File: config.mk
export PLATFORM = asap7
export DESIGN_NAME = stream_demux_1to5
export DESIGN_NICKNAME = d
export VERILOG_FILES = /design/src/rtl/processor_pkg.sv /design/src/rtl/fifo2.sv /design/src/rtl/stream_demux_1to5.sv
export SDC_FILE = /design/constraint.sdc
export NUM_CORES = 1
export LEC_CHECK = 0
export BUFFER_PORTS_ARGS = -buffer_cell BUFx2_ASAP7_75t_R
export CAP_MARGIN = 5
export CELL_PAD_IN_SITES_DETAIL_PLACEMENT = 0
export CELL_PAD_IN_SITES_GLOBAL_PLACEMENT = 1
export CORE_ASPECT_RATIO = 1.4
export CORE_MARGIN = 0.75
export CORE_UTILIZATION = 50
export CORNER = TC
export CTS_CLUSTER_DIAMETER = 25
export DETAILED_ROUTE_END_ITERATION = 10
export PLACE_DENSITY = 0.92
export SYNTH_ARGS = -nofsm -noshare
export SYNTH_HDL_FRONTEND = slang
export SYNTH_SLANG_ARGS = --single-unit
File: constraint.sdc
# times in ps, capacitances in fF
create_clock -name clk -period 401 [get_ports clk]
set_input_delay 20.05 -clock clk [delete_from_list [all_inputs] [get_ports clk]]
set_output_delay 20.05 -clock clk [all_outputs]
set_load 10 [all_outputs]
File: src/rtl/processor_pkg.sv
// Shared destination codes and FIFO entry layout for the result write path.
// Latency: n/a (declarations only).
// Backpressure: n/a (declarations only).
package processor_pkg;

    localparam int DEF_DATA_WIDTH    = 16;
    localparam int DEF_SEL_WIDTH     = 3;
    localparam int DEF_NUM_OUT       = 5;
    localparam int DEF_ERR_CNT_WIDTH = 8;

    // Destination unit indices carried on the select field.
    localparam logic [DEF_SEL_WIDTH-1:0] DEST_REGFILE = 3'd0;
    localparam logic [DEF_SEL_WIDTH-1:0] DEST_MEM     = 3'd1;
    localparam logic [DEF_SEL_WIDTH-1:0] DEST_IO      = 3'd2;
    localparam logic [DEF_SEL_WIDTH-1:0] DEST_PC      = 3'd3;
    localparam logic [DEF_SEL_WIDTH-1:0] DEST_AUX     = 3'd4;

    // One queued word: destination select above the payload.
    typedef struct packed {
        logic [DEF_SEL_WIDTH-1:0]  sel;
        logic [DEF_DATA_WIDTH-1:0] data;
    } fifo_entry_t;

endpackage

File: src/rtl/fifo2.sv
// Two-entry FIFO with explicit push/pop and an occupancy count (0..2).
// Latency: a pushed entry is visible at head_data after the next rising edge.
// Backpressure: none internally; the caller must not push when full or pop when empty.
module fifo2 #(
    parameter int WIDTH = 19
) (
    input  logic             clk,
    input  logic             reset_n,
    input  logic             push,
    input  logic [WIDTH-1:0] push_data,
    input  logic             pop,
    output logic [WIDTH-1:0] head_data,
    output logic [1:0]       count
);

    logic [WIDTH-1:0] mem [2];
    logic             wr_ptr;
    logic             rd_ptr;

    // Storage, 1-bit pointers and occupancy; full vs empty is told apart by count.
    always_ff @(posedge clk or negedge reset_n) begin
        if (!reset_n) begin
            mem[0] <= '0;
            mem[1] <= '0;
            wr_ptr <= 1'b0;
            rd_ptr <= 1'b0;
            count  <= 2'd0;
        end else begin
            if (push) begin
                mem[wr_ptr] <= push_data;
                wr_ptr      <= ~wr_ptr;
            end
            if (pop) begin
                rd_ptr <= ~rd_ptr;
            end
            case ({push, pop})
                2'b10:   count <= count + 2'd1;
                2'b01:   count <= count - 2'd1;
                default: count <= count;
            endcase
        end
    end

    assign head_data = mem[rd_ptr];

endmodule

File: src/rtl/stream_demux_1to5.sv
// Routes one select-tagged stream to one of NUM_OUT consumers; illegal selects are dropped and counted.
// Latency: one cycle from input accept to out_valid; no combinational input-to-output path.
// Backpressure: in_ready depends only on FIFO occupancy; head holds until its own destination is ready.
module stream_demux_1to5
    import processor_pkg::*;
#(
    parameter int DATA_WIDTH    = DEF_DATA_WIDTH,
    parameter int SEL_WIDTH     = DEF_SEL_WIDTH,
    parameter int NUM_OUT       = DEF_NUM_OUT,
    parameter int ERR_CNT_WIDTH = DEF_ERR_CNT_WIDTH
) (
    input  logic                     clk,
    input  logic                     reset_n,
    input  logic [DATA_WIDTH-1:0]    in_data,
    input  logic [SEL_WIDTH-1:0]     in_sel,
    input  logic                     in_valid,
    output logic                     in_ready,
    output logic [DATA_WIDTH-1:0]    out_data,
    output logic [NUM_OUT-1:0]       out_valid,
    input  logic [NUM_OUT-1:0]       out_ready,
    output logic                     sel_err,
    output logic [ERR_CNT_WIDTH-1:0] err_count
);

    typedef struct packed {
        logic [SEL_WIDTH-1:0]  sel;
        logic [DATA_WIDTH-1:0] data;
    } entry_t;

    localparam logic [SEL_WIDTH-1:0] LAST_LEGAL = SEL_WIDTH'(NUM_OUT - 1);

    logic                  ready_en;
    logic [1:0]            count;
    logic                  has_head;
    entry_t                wr_entry;
    entry_t                head;
    logic                  accept;
    logic                  illegal;
    logic                  push;
    logic                  pop;
    logic [NUM_OUT-1:0]    head_onehot;
    logic [DATA_WIDTH-1:0] last_data;

    // Hold in_ready low through reset and until the first edge after release.
    always_ff @(posedge clk or negedge reset_n) begin
        if (!reset_n) begin
            ready_en <= 1'b0;
        end else begin
            ready_en <= 1'b1;
        end
    end

    assign in_ready = ready_en && (count != 2'd2);
    assign accept   = in_valid && in_ready;
    assign illegal  = accept && (in_sel > LAST_LEGAL);
    assign push     = accept && !illegal;
    assign wr_entry = '{sel: in_sel, data: in_data};
    assign has_head = (count != 2'd0);

    fifo2 #(
        .WIDTH (SEL_WIDTH + DATA_WIDTH)
    ) u_fifo (
        .clk       (clk),
        .reset_n   (reset_n),
        .push      (push),
        .push_data (wr_entry),
        .pop       (pop),
        .head_data (head),
        .count     (count)
    );

    // Decode the head select to a one-hot valid; nothing is offered when empty.
    always_comb begin
        head_onehot = '0;
        for (int k = 0; k < NUM_OUT; k++) begin
            head_onehot[k] = has_head && (head.sel == SEL_WIDTH'(k));
        end
    end

    // Only the addressed destination's ready can retire the head.
    assign pop       = |(head_onehot & out_ready);
    assign out_valid = head_onehot;
    assign out_data  = has_head ? head.data : last_data;

    // Remember the most recent head so out_data holds steady once the FIFO drains.
    always_ff @(posedge clk or negedge reset_n) begin
        if (!reset_n) begin
            last_data <= '0;
        end else if (has_head) begin
            last_data <= head.data;
        end
    end

    // One-cycle drop pulse per illegal word, plus a saturating drop counter.
    always_ff @(posedge clk or negedge reset_n) begin
        if (!reset_n) begin
            sel_err   <= 1'b0;
            err_count <= '0;
        end else begin
            sel_err <= illegal;
            if (illegal && (err_count != {ERR_CNT_WIDTH{1'b1}})) begin
                err_count <= err_count + 1'b1;
            end
        end
    end

endmodule

File: asap7_excerpts/config.mk
# From asap7/config.mk (excerpt)
# The design's config.mk overrides what is set with ?=.
export DONT_USE_CELLS          = *x1p*_ASAP7* *xp*_ASAP7*
export DONT_USE_CELLS          += SDF* ICG*
export IO_PLACER_H             ?= M4
export IO_PLACER_V             ?= M5
export MIN_ROUTING_LAYER       ?= M2
export MIN_CLK_ROUTING_LAYER   ?= M4
export MAX_ROUTING_LAYER       ?= M7
File: asap7_excerpts/tech.lef
# From asap7/lef/asap7_tech_1x_201209.lef (excerpt)
LAYER M1
  TYPE ROUTING ;
  DIRECTION VERTICAL ;
  PITCH 0.036 ;
  WIDTH 0.018 ;
END M1
LAYER M2
  TYPE ROUTING ;
  DIRECTION HORIZONTAL ;
  WIDTH 0.018 ;
  PITCH 0.045 0.036 ;
END M2
LAYER M3
  TYPE ROUTING ;
  DIRECTION VERTICAL ;
  PITCH 0.036 ;
  WIDTH 0.018 ;
END M3
LAYER M4
  TYPE ROUTING ;
  DIRECTION HORIZONTAL ;
  PITCH 0.048 ;
  WIDTH 0.024 ;
END M4
LAYER M5
  TYPE ROUTING ;
  DIRECTION VERTICAL ;
  PITCH 0.048 ;
  WIDTH 0.024 ;
END M5
LAYER M6
  TYPE ROUTING ;
  DIRECTION HORIZONTAL ;
  PITCH 0.064 ;
  WIDTH 0.032 ;
END M6
LAYER M7
  TYPE ROUTING ;
  DIRECTION VERTICAL ;
  PITCH 0.064 ;
  WIDTH 0.032 ;
  TYPE ROUTING ;
  DIRECTION VERTICAL ;
END M7
# From asap7/lef/asap7sc7p5t_28_R_1x_220121a.lef (excerpt)
SITE asap7sc7p5t
  CLASS CORE ;
  SIZE 0.054 BY 0.270 ;
END asap7sc7p5t
File: asap7_excerpts/setRC.tcl
# From asap7/setRC.tcl (excerpt)
# Resistance in kohm and capacitance in fF, per um of wire. Final timing uses extracted values instead.
set_layer_rc -layer M2 -resistance 4.62311E-02 -capacitance 1.84542E-01
set_layer_rc -layer M3 -resistance 3.63251E-02 -capacitance 1.53955E-01
set_layer_rc -layer M4 -resistance 2.03083E-02 -capacitance 1.89434E-01
set_layer_rc -layer M5 -resistance 1.93005E-02 -capacitance 1.71593E-01
set_layer_rc -layer M6 -resistance 1.18619E-02 -capacitance 1.76146E-01
set_layer_rc -layer M7 -resistance 1.25311E-02 -capacitance 1.47030E-01
set_wire_rc -signal -resistance 3.23151E-02 -capacitance 1.73323E-01
set_wire_rc -clock -resistance 5.13971E-02 -capacitance 1.44549E-01
File: asap7_excerpts/cells.lib
/* Excerpt of the cell library that the flow read, with its values unchanged. Cells: for some kinds
   of gate, the type with the most instances after synthesis (run 1). It also covers part of the
   worst setup path after synthesis (run 1). Delay tables are given for some arcs of that path. Of
   an arc's conditions, only those that set its delay on the path are kept. Units and nominal
   conditions, the same in each file, are given once. Everything else is left out. */
/* asap7/lib/NLDM/asap7sc7p5t_AO_RVT_TT_nldm_211120.lib.gz */
library (asap7sc7p5t_AO_RVT_TT_nldm_211120) {
  delay_model : table_lookup;
  capacitive_load_unit (1,ff);
  leakage_power_unit : "1pW";
  time_unit : "1ps";
  voltage_unit : "1V";
  nom_temperature : 25;
  nom_voltage : 0.7;
  operating_conditions (PVT_0P7V_25C) {
    process : 1;
    temperature : 25;
    voltage : 0.7;
  }
  lu_table_template (delay_template_7x7_x1) {
    variable_1 : input_net_transition;
    variable_2 : total_output_net_capacitance;
  }
  cell (AO21x1_ASAP7_75t_R) {
    area : 0.08748;
    leakage_power () {
      value : 121.333;
    }
    pin (Y) {
      direction : output;
      function : "(A1 * A2) + (B)";
    }
    pin (A1) {
      direction : input;
      capacitance : 0.556025;
    }
    pin (A2) {
      direction : input;
      capacitance : 0.57002;
    }
    pin (B) {
      direction : input;
      capacitance : 0.570737;
    }
  }
  cell (AO22x2_ASAP7_75t_R) {
    area : 0.1458;
    pin (Y) {
      direction : output;
      function : "(A1 * A2) + (B1 * B2)";
      timing () {
        related_pin : "A2";
        timing_sense : positive_unate;
        timing_type : combinational;
        when : "(A1 * !B1 * B2)";
        cell_rise (delay_template_7x7_x1) {
          index_1 ("5, 10, 20, 40, 80, 160, 320");
          index_2 ("1.44, 2.88, 5.76, 11.52, 23.04, 46.08, 92.16");
          values ( \
            "22.3174, 26.1417, 32.6648, 44.5658, 67.5832, 113.275, 204.476", \
            "23.8295, 27.6489, 34.1777, 46.0731, 69.0947, 114.792, 205.992", \
            "27.1508, 30.9604, 37.4819, 49.395, 72.4177, 118.117, 209.322", \
            "32.9409, 36.7918, 43.3311, 55.2625, 78.3126, 124.014, 215.236", \
            "41.1049, 45.0478, 51.7121, 63.8118, 86.9622, 132.625, 223.804", \
            "52.1774, 56.3911, 63.2026, 75.2371, 98.3969, 144.252, 235.555", \
            "66.4544, 71.2534, 78.4932, 90.7161, 113.777, 159.727, 250.917" \
          );
        }
      }
    }
    pin (A1) {
      direction : input;
      capacitance : 0.510194;
    }
    pin (A2) {
      direction : input;
      capacitance : 0.558678;
    }
    pin (B1) {
      direction : input;
      capacitance : 0.546109;
    }
    pin (B2) {
      direction : input;
      capacitance : 0.584891;
    }
  }
}
/* asap7/lib/NLDM/asap7sc7p5t_OA_RVT_TT_nldm_211120.lib.gz */
library (asap7sc7p5t_OA_RVT_TT_nldm_211120) {
  cell (OAI21x1_ASAP7_75t_R) {
    area : 0.11664;
    leakage_power () {
      value : 140.085;
    }
    pin (Y) {
      direction : output;
      function : "(!A1 * !A2) + (!B)";
    }
    pin (A1) {
      direction : input;
      capacitance : 1.1124;
    }
    pin (A2) {
      direction : input;
      capacitance : 0.952497;
    }
    pin (B) {
      direction : input;
      capacitance : 1.25069;
    }
  }
}
/* asap7/lib/NLDM/asap7sc7p5t_SEQ_RVT_TT_nldm_220123.lib */
library (asap7sc7p5t_SEQ_RVT_TT_nldm_220123) {
  cell (DFFASRHQNx1_ASAP7_75t_R) {
    area : 0.37908;
    leakage_power () {
      value : 288.555;
    }
    pin (QN) {
      direction : output;
      function : "IQN";
    }
    pin (CLK) {
      direction : input;
      capacitance : 0.462899;
    }
    pin (D) {
      direction : input;
      capacitance : 0.561679;
    }
    pin (RESETN) {
      direction : input;
      capacitance : 0.73979;
    }
    pin (SETN) {
      direction : input;
      capacitance : 1.07945;
    }
    ff (IQN,IQNN) {
      clear : "!SETN";
      clocked_on : "CLK";
      next_state : "!D";
      preset : "!RESETN";
    }
  }
}
/* asap7/lib/NLDM/asap7sc7p5t_SIMPLE_RVT_TT_nldm_211120.lib.gz */
library (asap7sc7p5t_SIMPLE_RVT_TT_nldm_211120) {
  lu_table_template (delay_template_7x7_x1) {
    variable_1 : input_net_transition;
    variable_2 : total_output_net_capacitance;
  }
  cell (AND2x2_ASAP7_75t_R) {
    area : 0.08748;
    leakage_power () {
      value : 149.786;
    }
    pin (Y) {
      direction : output;
      function : "(A * B)";
    }
    pin (A) {
      direction : input;
      capacitance : 0.483326;
    }
    pin (B) {
      direction : input;
      capacitance : 0.526322;
    }
  }
  cell (NOR2x1_ASAP7_75t_R) {
    area : 0.08748;
    leakage_power () {
      value : 82.0628;
    }
    pin (Y) {
      direction : output;
      function : "(!A * !B)";
    }
    pin (A) {
      direction : input;
      capacitance : 1.00136;
    }
    pin (B) {
      direction : input;
      capacitance : 1.01718;
    }
  }
  cell (XNOR2x1_ASAP7_75t_R) {
    area : 0.17496;
    pin (Y) {
      direction : output;
      function : "(A * B) + (!A * !B)";
      timing () {
        related_pin : "B";
        timing_sense : positive_unate;
        timing_type : combinational;
        when : "A";
        cell_rise (delay_template_7x7_x1) {
          index_1 ("5, 10, 20, 40, 80, 160, 320");
          index_2 ("0.72, 1.44, 2.88, 5.76, 11.52, 23.04, 46.08");
          values ( \
            "19.3658, 21.4455, 24.9626, 31.2122, 42.8839, 65.7244, 111.225", \
            "20.511, 22.589, 26.14, 32.3842, 44.0577, 66.9062, 112.406", \
            "22.8288, 24.8575, 28.4191, 34.6626, 46.3444, 69.1634, 114.738", \
            "26.5616, 28.6793, 32.3506, 38.7145, 50.4464, 73.3085, 118.831", \
            "32.2689, 34.4642, 38.1911, 44.6538, 56.5189, 79.5159, 125.016", \
            "40.1021, 42.4455, 46.3233, 52.9193, 64.8515, 87.8972, 133.835", \
            "50.396, 53.0835, 57.3346, 64.2145, 76.3749, 99.424, 145.03" \
          );
        }
      }
    }
    pin (A) {
      direction : input;
      capacitance : 1.51956;
    }
    pin (B) {
      direction : input;
      capacitance : 1.51635;
    }
  }
}
# --- Use of the excerpt's cells after synthesis (run 1) ---
synth_cells_by_type:
  columns: ["cell", "n", "total_area_um2"]
  rows:
  - ["DFFASRHQNx1", 68, 25.777]
  - ["NOR2x1", 41, 3.587]
  - ["AO21x1", 40, 3.499]
  - ["AND2x2", 23, 2.012]
  - ["OAI21x1", 18, 2.100]
  - ["XNOR2x1", 2, 0.350]
  - ["AO22x2", 1, 0.146]
  - ["types not in the excerpt (27)", 95, 9.842]
  - ["all cells", 288, 47.312]

# --- Worst setup path after synthesis (run 1), arc by arc ---
# OpenSTA, ideal clock, no wires.
synth_path_start:
  path_type: "register to register"
  launch_clk_at_ps: 0.0
synth_arcs:
  columns: ["cell", "pins", "edges", "input_slew_ps", "fanout", "load_fF", "arc_delay_ps"]
  rows:
  - ["DFFASRHQNx1", "CLK->QN", "rise->fall", 0.0, 6, 4.23, 71.8]
  - ["INVx2", "A->Y", "fall->rise", 46.7, 2, 1.70, 16.7]
  - ["BUFx6f", "A->Y", "rise->rise", 19.0, 10, 5.73, 21.8]
  - ["AO21x1", "A2->Y", "rise->rise", 12.8, 3, 1.57, 23.0]
  - ["AND3x2", "B->Y", "rise->rise", 18.6, 2, 10.55, 52.6]
  - ["AO22x2", "A2->Y", "rise->rise", 53.4, 4, 2.93, 39.7]
  - ["OR2x2", "B->Y", "rise->rise", 19.8, 2, 2.99, 26.5]
  - ["XNOR2x1", "B->Y", "rise->rise", 17.6, 1, 0.56, 21.8]
synth_path_end:
  arrival_time_ps: 273.8
  t_required_ps: 375.1
  slack_ps: 101.3

==> summary.md, run 1 <==
| Metric | Value |
|---|---|
| Run status | finished, violations left |
| Failing checks | hold timing |
| GPL Wtd Cong | 0.5570 |
| DRT Pass-1 Iters | 4 |
| Global Route Usage Sum | 0.09122 |
| Clk slew on worst S/H paths | 22 ps |
| Critical path's largest stage delay | a little over 90 ps |
| PnR worst setup slack | ~38 ps |
| Register area share after synthesis | 0.5448 |
| Largest net degree at the start of global routing | 69 |
| Worst Path Arrival | ~340 ps |
| Vias in the first global route | 3341 |
| Detailed Route WL | a little under 900 µm |
| Synth Instances | 288 |
| Starting Density | 0.5083 |
| Root buffer cell | BUFx4 |
| CP Class | register to primary output |
| Final Hold Vio Count | 6 |
| Postcts setup bufs | 0 |
| DR WL/cell | between 1.5 and 2 µm |
| Maximum Capacitance Violations | 0 |
| DIE HEIGHT | 13.01 µm |
| Critical Path, Cell by Cell | BUFx3, NAND2x1, BUFx3, OAI21x1, BUFx2 |
| # nets final | 482 |
| Via count | 3282 |
| Pwr dens | approximately 5500 mW/mm² |
| TritonCTS clock tree | done |
| # rows | 42 |
| DIE WIDTH | roughly 9.7 µm |
| Setup crit start | u_fifo.count[0] |
| First-pass GRT wire length | roughly 1500 µm |
| Die area | 126.5 µm² |
| Worst r2r src | u_fifo.count[0] |
| Yosys top cell by area | DFFASRHQNx1 |
| Commonest cells after routing, fill and taps aside | 97 x BUFx2, 69 x TIEHIx1, 68 x DFFASRHQNx1 |
| CTS Sinks | 68 |
| DR iter-0 viols | between 50 and 60 |
| Total negative setup slack | 0 ps |
| Routed Antenna Nets | 0 |
| TritonCTS buffer count | 9 |
| RSZ-0062 raised after global routing | no |
| DP HPWL | a little over 600 µm |
| Port Buf Inserts | between 50 and 60 |
| Max H-tree Level | 3 |
| Period utilisation layout | 0.9062 |
| Register bit total from synthesis | a little under 70 |
| Latest clock arrival within the worst-skew pair | approximately 62 ps |
| Commonest non-fill, non-tap cell in the layout | BUFx2 |
| Worst Setup Start Kind | register |
| Clock Skews | between 3 and 4 ps |
| Ports | 58 |
| Type of the tightest min-delay check | input port to async pin |
| Ant diodes | 0 |
| Cell area after synthesis | roughly 47 µm² |
| Synth top area cells | DFFASRHQNx1 54%, NOR2x1 7.6%, AO21x1 7.4%, AO221x1 4.9%, OAI21x1 4.4% |
| Max-slew violation count | 0 |
| Synth Area per Inst | roughly 0.16 µm² |
| DR vias/cell | between 6 and 7 |
| Finish-stage setup viols | 0 |
| Yosys warns | 1 |
| Count of cell types in the netlist | 34 |
| Critical R2R Capture | u_fifo.mem[14] |
| Final Util | 0.6551 |
| Core area | around 93 µm² |
| Max Clock Freq | between 2000 and 3000 MHz |
| DRC | 0 |
| Post-layout power | 0.3373 mW |
| CP max stage cell | DFFASRHQNx1 |
| Worst endpoint required time | approximately 380 ps |
| Worst slack, placed | 86.18 ps |
| Reg2reg setup slack | ~76 ps |
| Share of post-route cells with drive strength above 1 | 0.3630 |
| Clock Path Buffers | 2 |
| Area delta synth->final | 28.88% |
| Tightest Pin Transition | approximately 230 ps |
| Final Critical Period | about 360 ps |
| Worst r2r path cells | 7 |
| Pleak | 50.59 nW |
| Element type at the critical path end | primary output |
| Worst vdd ir | ~0.002 V |
| Synth top area share | 0.5448 |
| Grt ovf | 0 |
| Slew HR | 0.2907 |
| Top cell by count, worst path | BUFx3 |
| Worst Path Max Fanout | 16 |
| Hold Slack | -7.786 ps |
cell type report:
class | count | area (µm²)
clock inverter | 2 | 0.1750
inverter | 14 | 0.6415
tap | 84 | 2.449
timing repair buffer | 106 | 7.932
clock buffer | 14 | 1.720
tie | 69 | 3.018
sequential | 68 | 25.78
multi-input combinational | 187 | 19.26
fill | 481 | 32.11
where the power goes:
| part | switching, mW | internal [mW] | total, mW | leakage (nW) |
|---|---|---|---|---|
| Sequential | 0.0000405 | 0.166 | 0.166 | 13.8 |
| Clock | 0.0691 | 0.0801 | 0.149 | 2.37 |
| Combinational | 0.0129 | 0.00888 | 0.0218 | 34.5 |
| Total | 0.0820 | 0.255 | 0.337 | 50.6 |
cells in the mapped netlist:
master,number
DFFASRHQNx1,68
NOR2x1,41
AO21x1,40
AND2x2,23
OAI21x1,18
AO221x1,16
INVx1,12
BUFx2,11
AND3x1,6
NAND2x1,6
XNOR2x2,6
OA21x2,5
AOI21x1,3
BUFx3,3
OR4x1,3
AND5x1,2
AOI211x1,2
BUFx4f,2
BUFx6f,2
INVx2,2
OA211x2,2
OR2x2,2
XNOR2x1,2
AND3x2,1
AND4x1,1
AO21x2,1
AO22x2,1
AO32x1,1
NAND2x2,1
OA22x2,1
OAI22x1,1
OR3x1,1
OR5x1,1
TIEHIx1,1
sequential cells by signal, indices dropped and copies added, names as in the netlist:
| name | cells |
|---|---|
| u_fifo.wr_ptr | 1 |
| err_count | 8 |
| last_data | 16 |
| sel_err | 1 |
| u_fifo.count | 2 |
| u_fifo.rd_ptr | 1 |
| u_fifo.mem | 38 |
| ready_en | 1 |
worst max-delay path: cells and delay by family, from the launching register on:
family	cells	cell delay [ps]
DFF	1	92
buffers and inverters	3	131
and+or+nand+nor	1	32
AOI/OAI and AO/OA	1	21
per-layer routing:
| metal | global-route usage | share of wire | wire length, µm | vias up |
|---|---|---|---|---|
| M6 | 0 | 0 | 0 | 0 |
| M3 | 0.2118 | 0.57 | 498 | 181 |
| M4 | 0.01957 | 0.074 | 65 | 49 |
| M1 | - | - | - | 1254 |
| M5 | 0.04174 | 0.040 | 35 | 0 |
| M2 | 0.1692 | 0.31 | 272 | 1798 |
| M7 | 0 | 0 | 0 | - |
cell families (layout without fill, tap and decap cells):
kind of cell	after synthesis	in the layout	synth area share
flops	68	68	0.5448
simple gates	88	88	0.1673
other cells	1	69	0.0009245
buf+inv	32	136	0.04715
xor+xnor	8	8	0.02773
compound gates	91	91	0.2120
what timing repair did:
action                                  in CTS  in global routing
endpoints found under the setup margin       0                  0
hold buffers                                36                  3
resized for setup                            0                  0
hold endpoints to repair                    38                  4
through the flow:
stage	hold WS [ps]	instances	cell area, µm²
global placement	46.14	489	56.24
CTS	0.01148	541	60.75
floorplan	-1.113	356	50.29
global route	-3.609	544	60.97
detailed placement	46.47	489	56.24
finish	-7.786	544	60.97
worst max-delay path by stage:
stage,to
after floorplan,u_fifo.rd_ptr
after global placement,u_fifo.mem[7]
after detailed placement,u_fifo.mem[8]
after CTS,out_data[14]
after global routing,out_data[13]
final,out_data[14]
No activity file was read; power rests on OpenSTA's default activity.
==> inputs of run 2 (changes only) <==
--- a/config.mk
+++ b/config.mk
@@ -15,7 +15,7 @@
 export CORNER = TC
 export CTS_CLUSTER_DIAMETER = 25
 export DETAILED_ROUTE_END_ITERATION = 10
-export PLACE_DENSITY = 0.92
+export PLACE_DENSITY_LB_ADDON = 0.1
 export SYNTH_ARGS = -nofsm -noshare
 export SYNTH_HDL_FRONTEND = slang
 export SYNTH_SLANG_ARGS = --single-unit
==> summary.md, run 2 (synthesized netlist as in run 1, its figures left out) <==
| Metric | Value |
|---|---|
| CTS Sinks | 68 (unchanged) |
| Clk pwr share | 0.416 (-0.026) |
| Max-slew violation count | 0 (unchanged) |
| DR iter-0 viols | 48 (-13%) |
| Clk slew on worst S/H paths | 21 ps (about the same) |
| CP top delay family | flip-flops |
| Global-route layer with the greatest usage | M3 |
| Run status | finished, violations left |
| Final Critical Period | 342.1 ps (-21.24 ps) |
| PostCTS Resize Cnt | 0 (unchanged) |
| Net Sw Power | 0.07844 mW (-4.4%) |
| First-pass GRT wire length | 1486 µm (+1.2%) |
| Pleak | 50.64 nW (about the same) |
| Ports | 58 (unchanged) |
| CP Class | register to primary output |
| Period utilisation layout | 0.8532 (-0.05297) |
| Reg2reg setup slack | 97 ps (+21 ps) |
| Grt ovf | 0 (unchanged) |
| Max FFs per register | 38 (unchanged) |
| RSZ-0062 raised after global routing | no |
| Slew HR | 0.4363 (+0.1456) |
| Seq pwr share | 0.516 (+0.023) |
| Core area | 93.08 µm² (unchanged) |
| DR vias/cell | 6.068 (+0.58%) |
| Detailed Route WL | 900 µm (+3.1%) |
| Net Sw Frac | 0.2435 (+0.0003682) |
| Clock Path Buffers | 2 (unchanged) |
| Port Buf Inserts | 57 (unchanged) |
| Ant diodes | 0 (unchanged) |
| PnR worst setup slack | 58.86 ps (+21.24 ps) |
| Finish-stage setup viols | 0 (unchanged) |
| Commonest non-fill, non-tap cell in the layout | BUFx2 |
| Combinational Power Share | 0.068 (+0.003) |
| Commonest cells after routing, fill and taps aside | 97 x BUFx2, 69 x TIEHIx1, 68 x DFFASRHQNx1 |
| Pwr dens | 5287 mW/mm² (-4.4%) |
| # nets final | 486 (+0.83%) |
| Critical Path, Cell by Cell | NAND2x1, BUFx3, OAI21x1, BUFx2 |
| Vias in the first global route | 3240 (-3.0%) |
| Element type at the critical path end | primary output |
| DRT Pass-1 Iters | 3 (-1) |
| Worst Path Max Fanout | 17 (+1) |
| DIE WIDTH | 9.721 µm (unchanged) |
| Latest clock arrival within the worst-skew pair | 61 ps (about the same) |
| DRC | 0 (unchanged) |
| Max H-tree Level | 3 (unchanged) |
| DR WL/cell | 1.651 µm (+2.9%) |
| Failing checks | hold timing |
| Most flops, register | u_fifo.mem |
| Hold Slack | -3.003 ps (+4.783 ps) |
| GR Util M2 | 0.1848 (+0.01557) |
| Worst vdd ir | 0.002102 V (+4.0%) |
| Tightest Pin Transition | 180.4 ps (-46.58 ps) |
| Area delta synth->final | 28.75% (about the same) |
| Total negative setup slack | 0 ps (unchanged) |
| Root buffer cell | BUFx4 |
| TritonCTS buffer count | 9 (unchanged) |
| GR Util M4 | 0.02841 (+0.008838) |
| Maximum Capacitance Violations | 0 (unchanged) |
| Die area | 126.5 µm² (unchanged) |
| CP max stage cell | DFFASRHQNx1 |
| Max Clock Freq | 2923 MHz (+6.2%) |
| M3 Use GR | 0.2011 (-0.01064) |
| Via count | 3307 (+0.76%) |
| Largest regs | u_fifo.mem: 38 flops, last_data: 16 flops, err_count: 8 flops |
| Worst slack, placed | 47.58 ps (-38.61 ps) |
| Worst Path Arrival | 322 ps (-21 ps) |
| Routed Antenna Nets | 0 (unchanged) |
| DIE HEIGHT | 13.01 µm (unchanged) |
| WP buf/inv | 2 (-1) |
| Critical path's largest stage delay | 96 ps (+5 ps) |
| Worst Setup Start Kind | register |
| Clock Skews | 3.749 ps (+0.2512 ps) |
| GPL Wtd Cong | 0.5540 (-0.54%) |
| Share of post-route cells with drive strength above 1 | 0.3644 (+0.001382) |
| Starting Density | 0.5083 (unchanged) |
| DP HPWL | 633.1 µm (+3.5%) |
| Final Hold Vio Count | 3 (-3) |
| Global Route Usage Sum | 0.09256 (+0.001339) |
| Worst endpoint required time | 381 ps (about the same) |
| # rows | 42 (unchanged) |
| P_int | 0.2436 mW (-4.6%) |
| TritonCTS clock tree | done |
| Type of the tightest min-delay check | input port to async pin |
| Largest net degree at the start of global routing | 40 (-42%) |
## run 2: cell types whose count changed in the layout (fill, tap and decap cells not counted)
cell,delta
BUFx8,-1
BUFx6f,-1
BUFx3,+4
INVx4,-1
## run 2: power by group through the flow
stage	sequential, mW	clock (mW)	combinational [mW]
after floorplan	0.171	0	0.00554
after global placement	0.171	0	0.0153
after detailed placement	0.171	0	0.0153
after CTS	0.166	0.136	0.0215
after global routing	0.166	0.142	0.0236
final	0.166	0.134	0.0219
## run 2: area by class of cell
type	count	area [µm²]
fillers	525	32.16
flip-flops and latches	68	25.78
clock buffers	12	1.473
clock inverters	1	0.08748
multi-input cells	187	19.26
tie cells	69	3.018
repair buffers	110	8.209
inverters	14	0.6415
well taps	84	2.449
## run 2: routing by layer
| layer | share of wire | vias up | wire length [µm] |
|---|---|---|---|
| M3 | 0.53 | 164 | 481 |
| M6 | 0 | 0 | 0 |
| M5 | 0.038 | 0 | 34 |
| M2 | 0.35 | 1839 | 311 |
| M1 | - | 1259 | - |
| M7 | 0 | - | 0 |
| M4 | 0.081 | 45 | 73 |
## run 2: path summary, 6_finish.rpt
check                                start              to  depth (start not counted)
min reg2reg                   last_data[1]    last_data[1]                          1
min                                reset_n  u_fifo.mem[25]                          2
max                        u_fifo.count[1]    out_data[15]                          4
max in group asynchronous          reset_n  u_fifo.mem[17]                          3
max reg2reg                u_fifo.count[1]   u_fifo.mem[4]                          6
min in group clk               in_data[12]  u_fifo.mem[12]                          4
## run 2: per-stage QoR
step / area (µm²) / cells / hold WS (ps) / power, mW / utilization
floorplan: 50.29 / 356 / -1.113 / 0.1768 / -
global placement: 56.09 / 488 / 46.01 / 0.1866 / 0.6026
global route: 60.92 / 545 / 0.2435 / 0.3312 / 0.6544
finish: 60.92 / 545 / -3.003 / 0.3221 / 0.6544
CTS: 60.42 / 539 / 0.05410 / 0.3233 / 0.6491
detailed placement: 56.09 / 488 / 46.43 / 0.1866 / 0.6026
## run 2: repair_timing
action,in CTS,in global routing
hold endpoints to repair,76,3
setup buffers,0,4
endpoints found under the setup margin,0,2
hold buffers,38,2
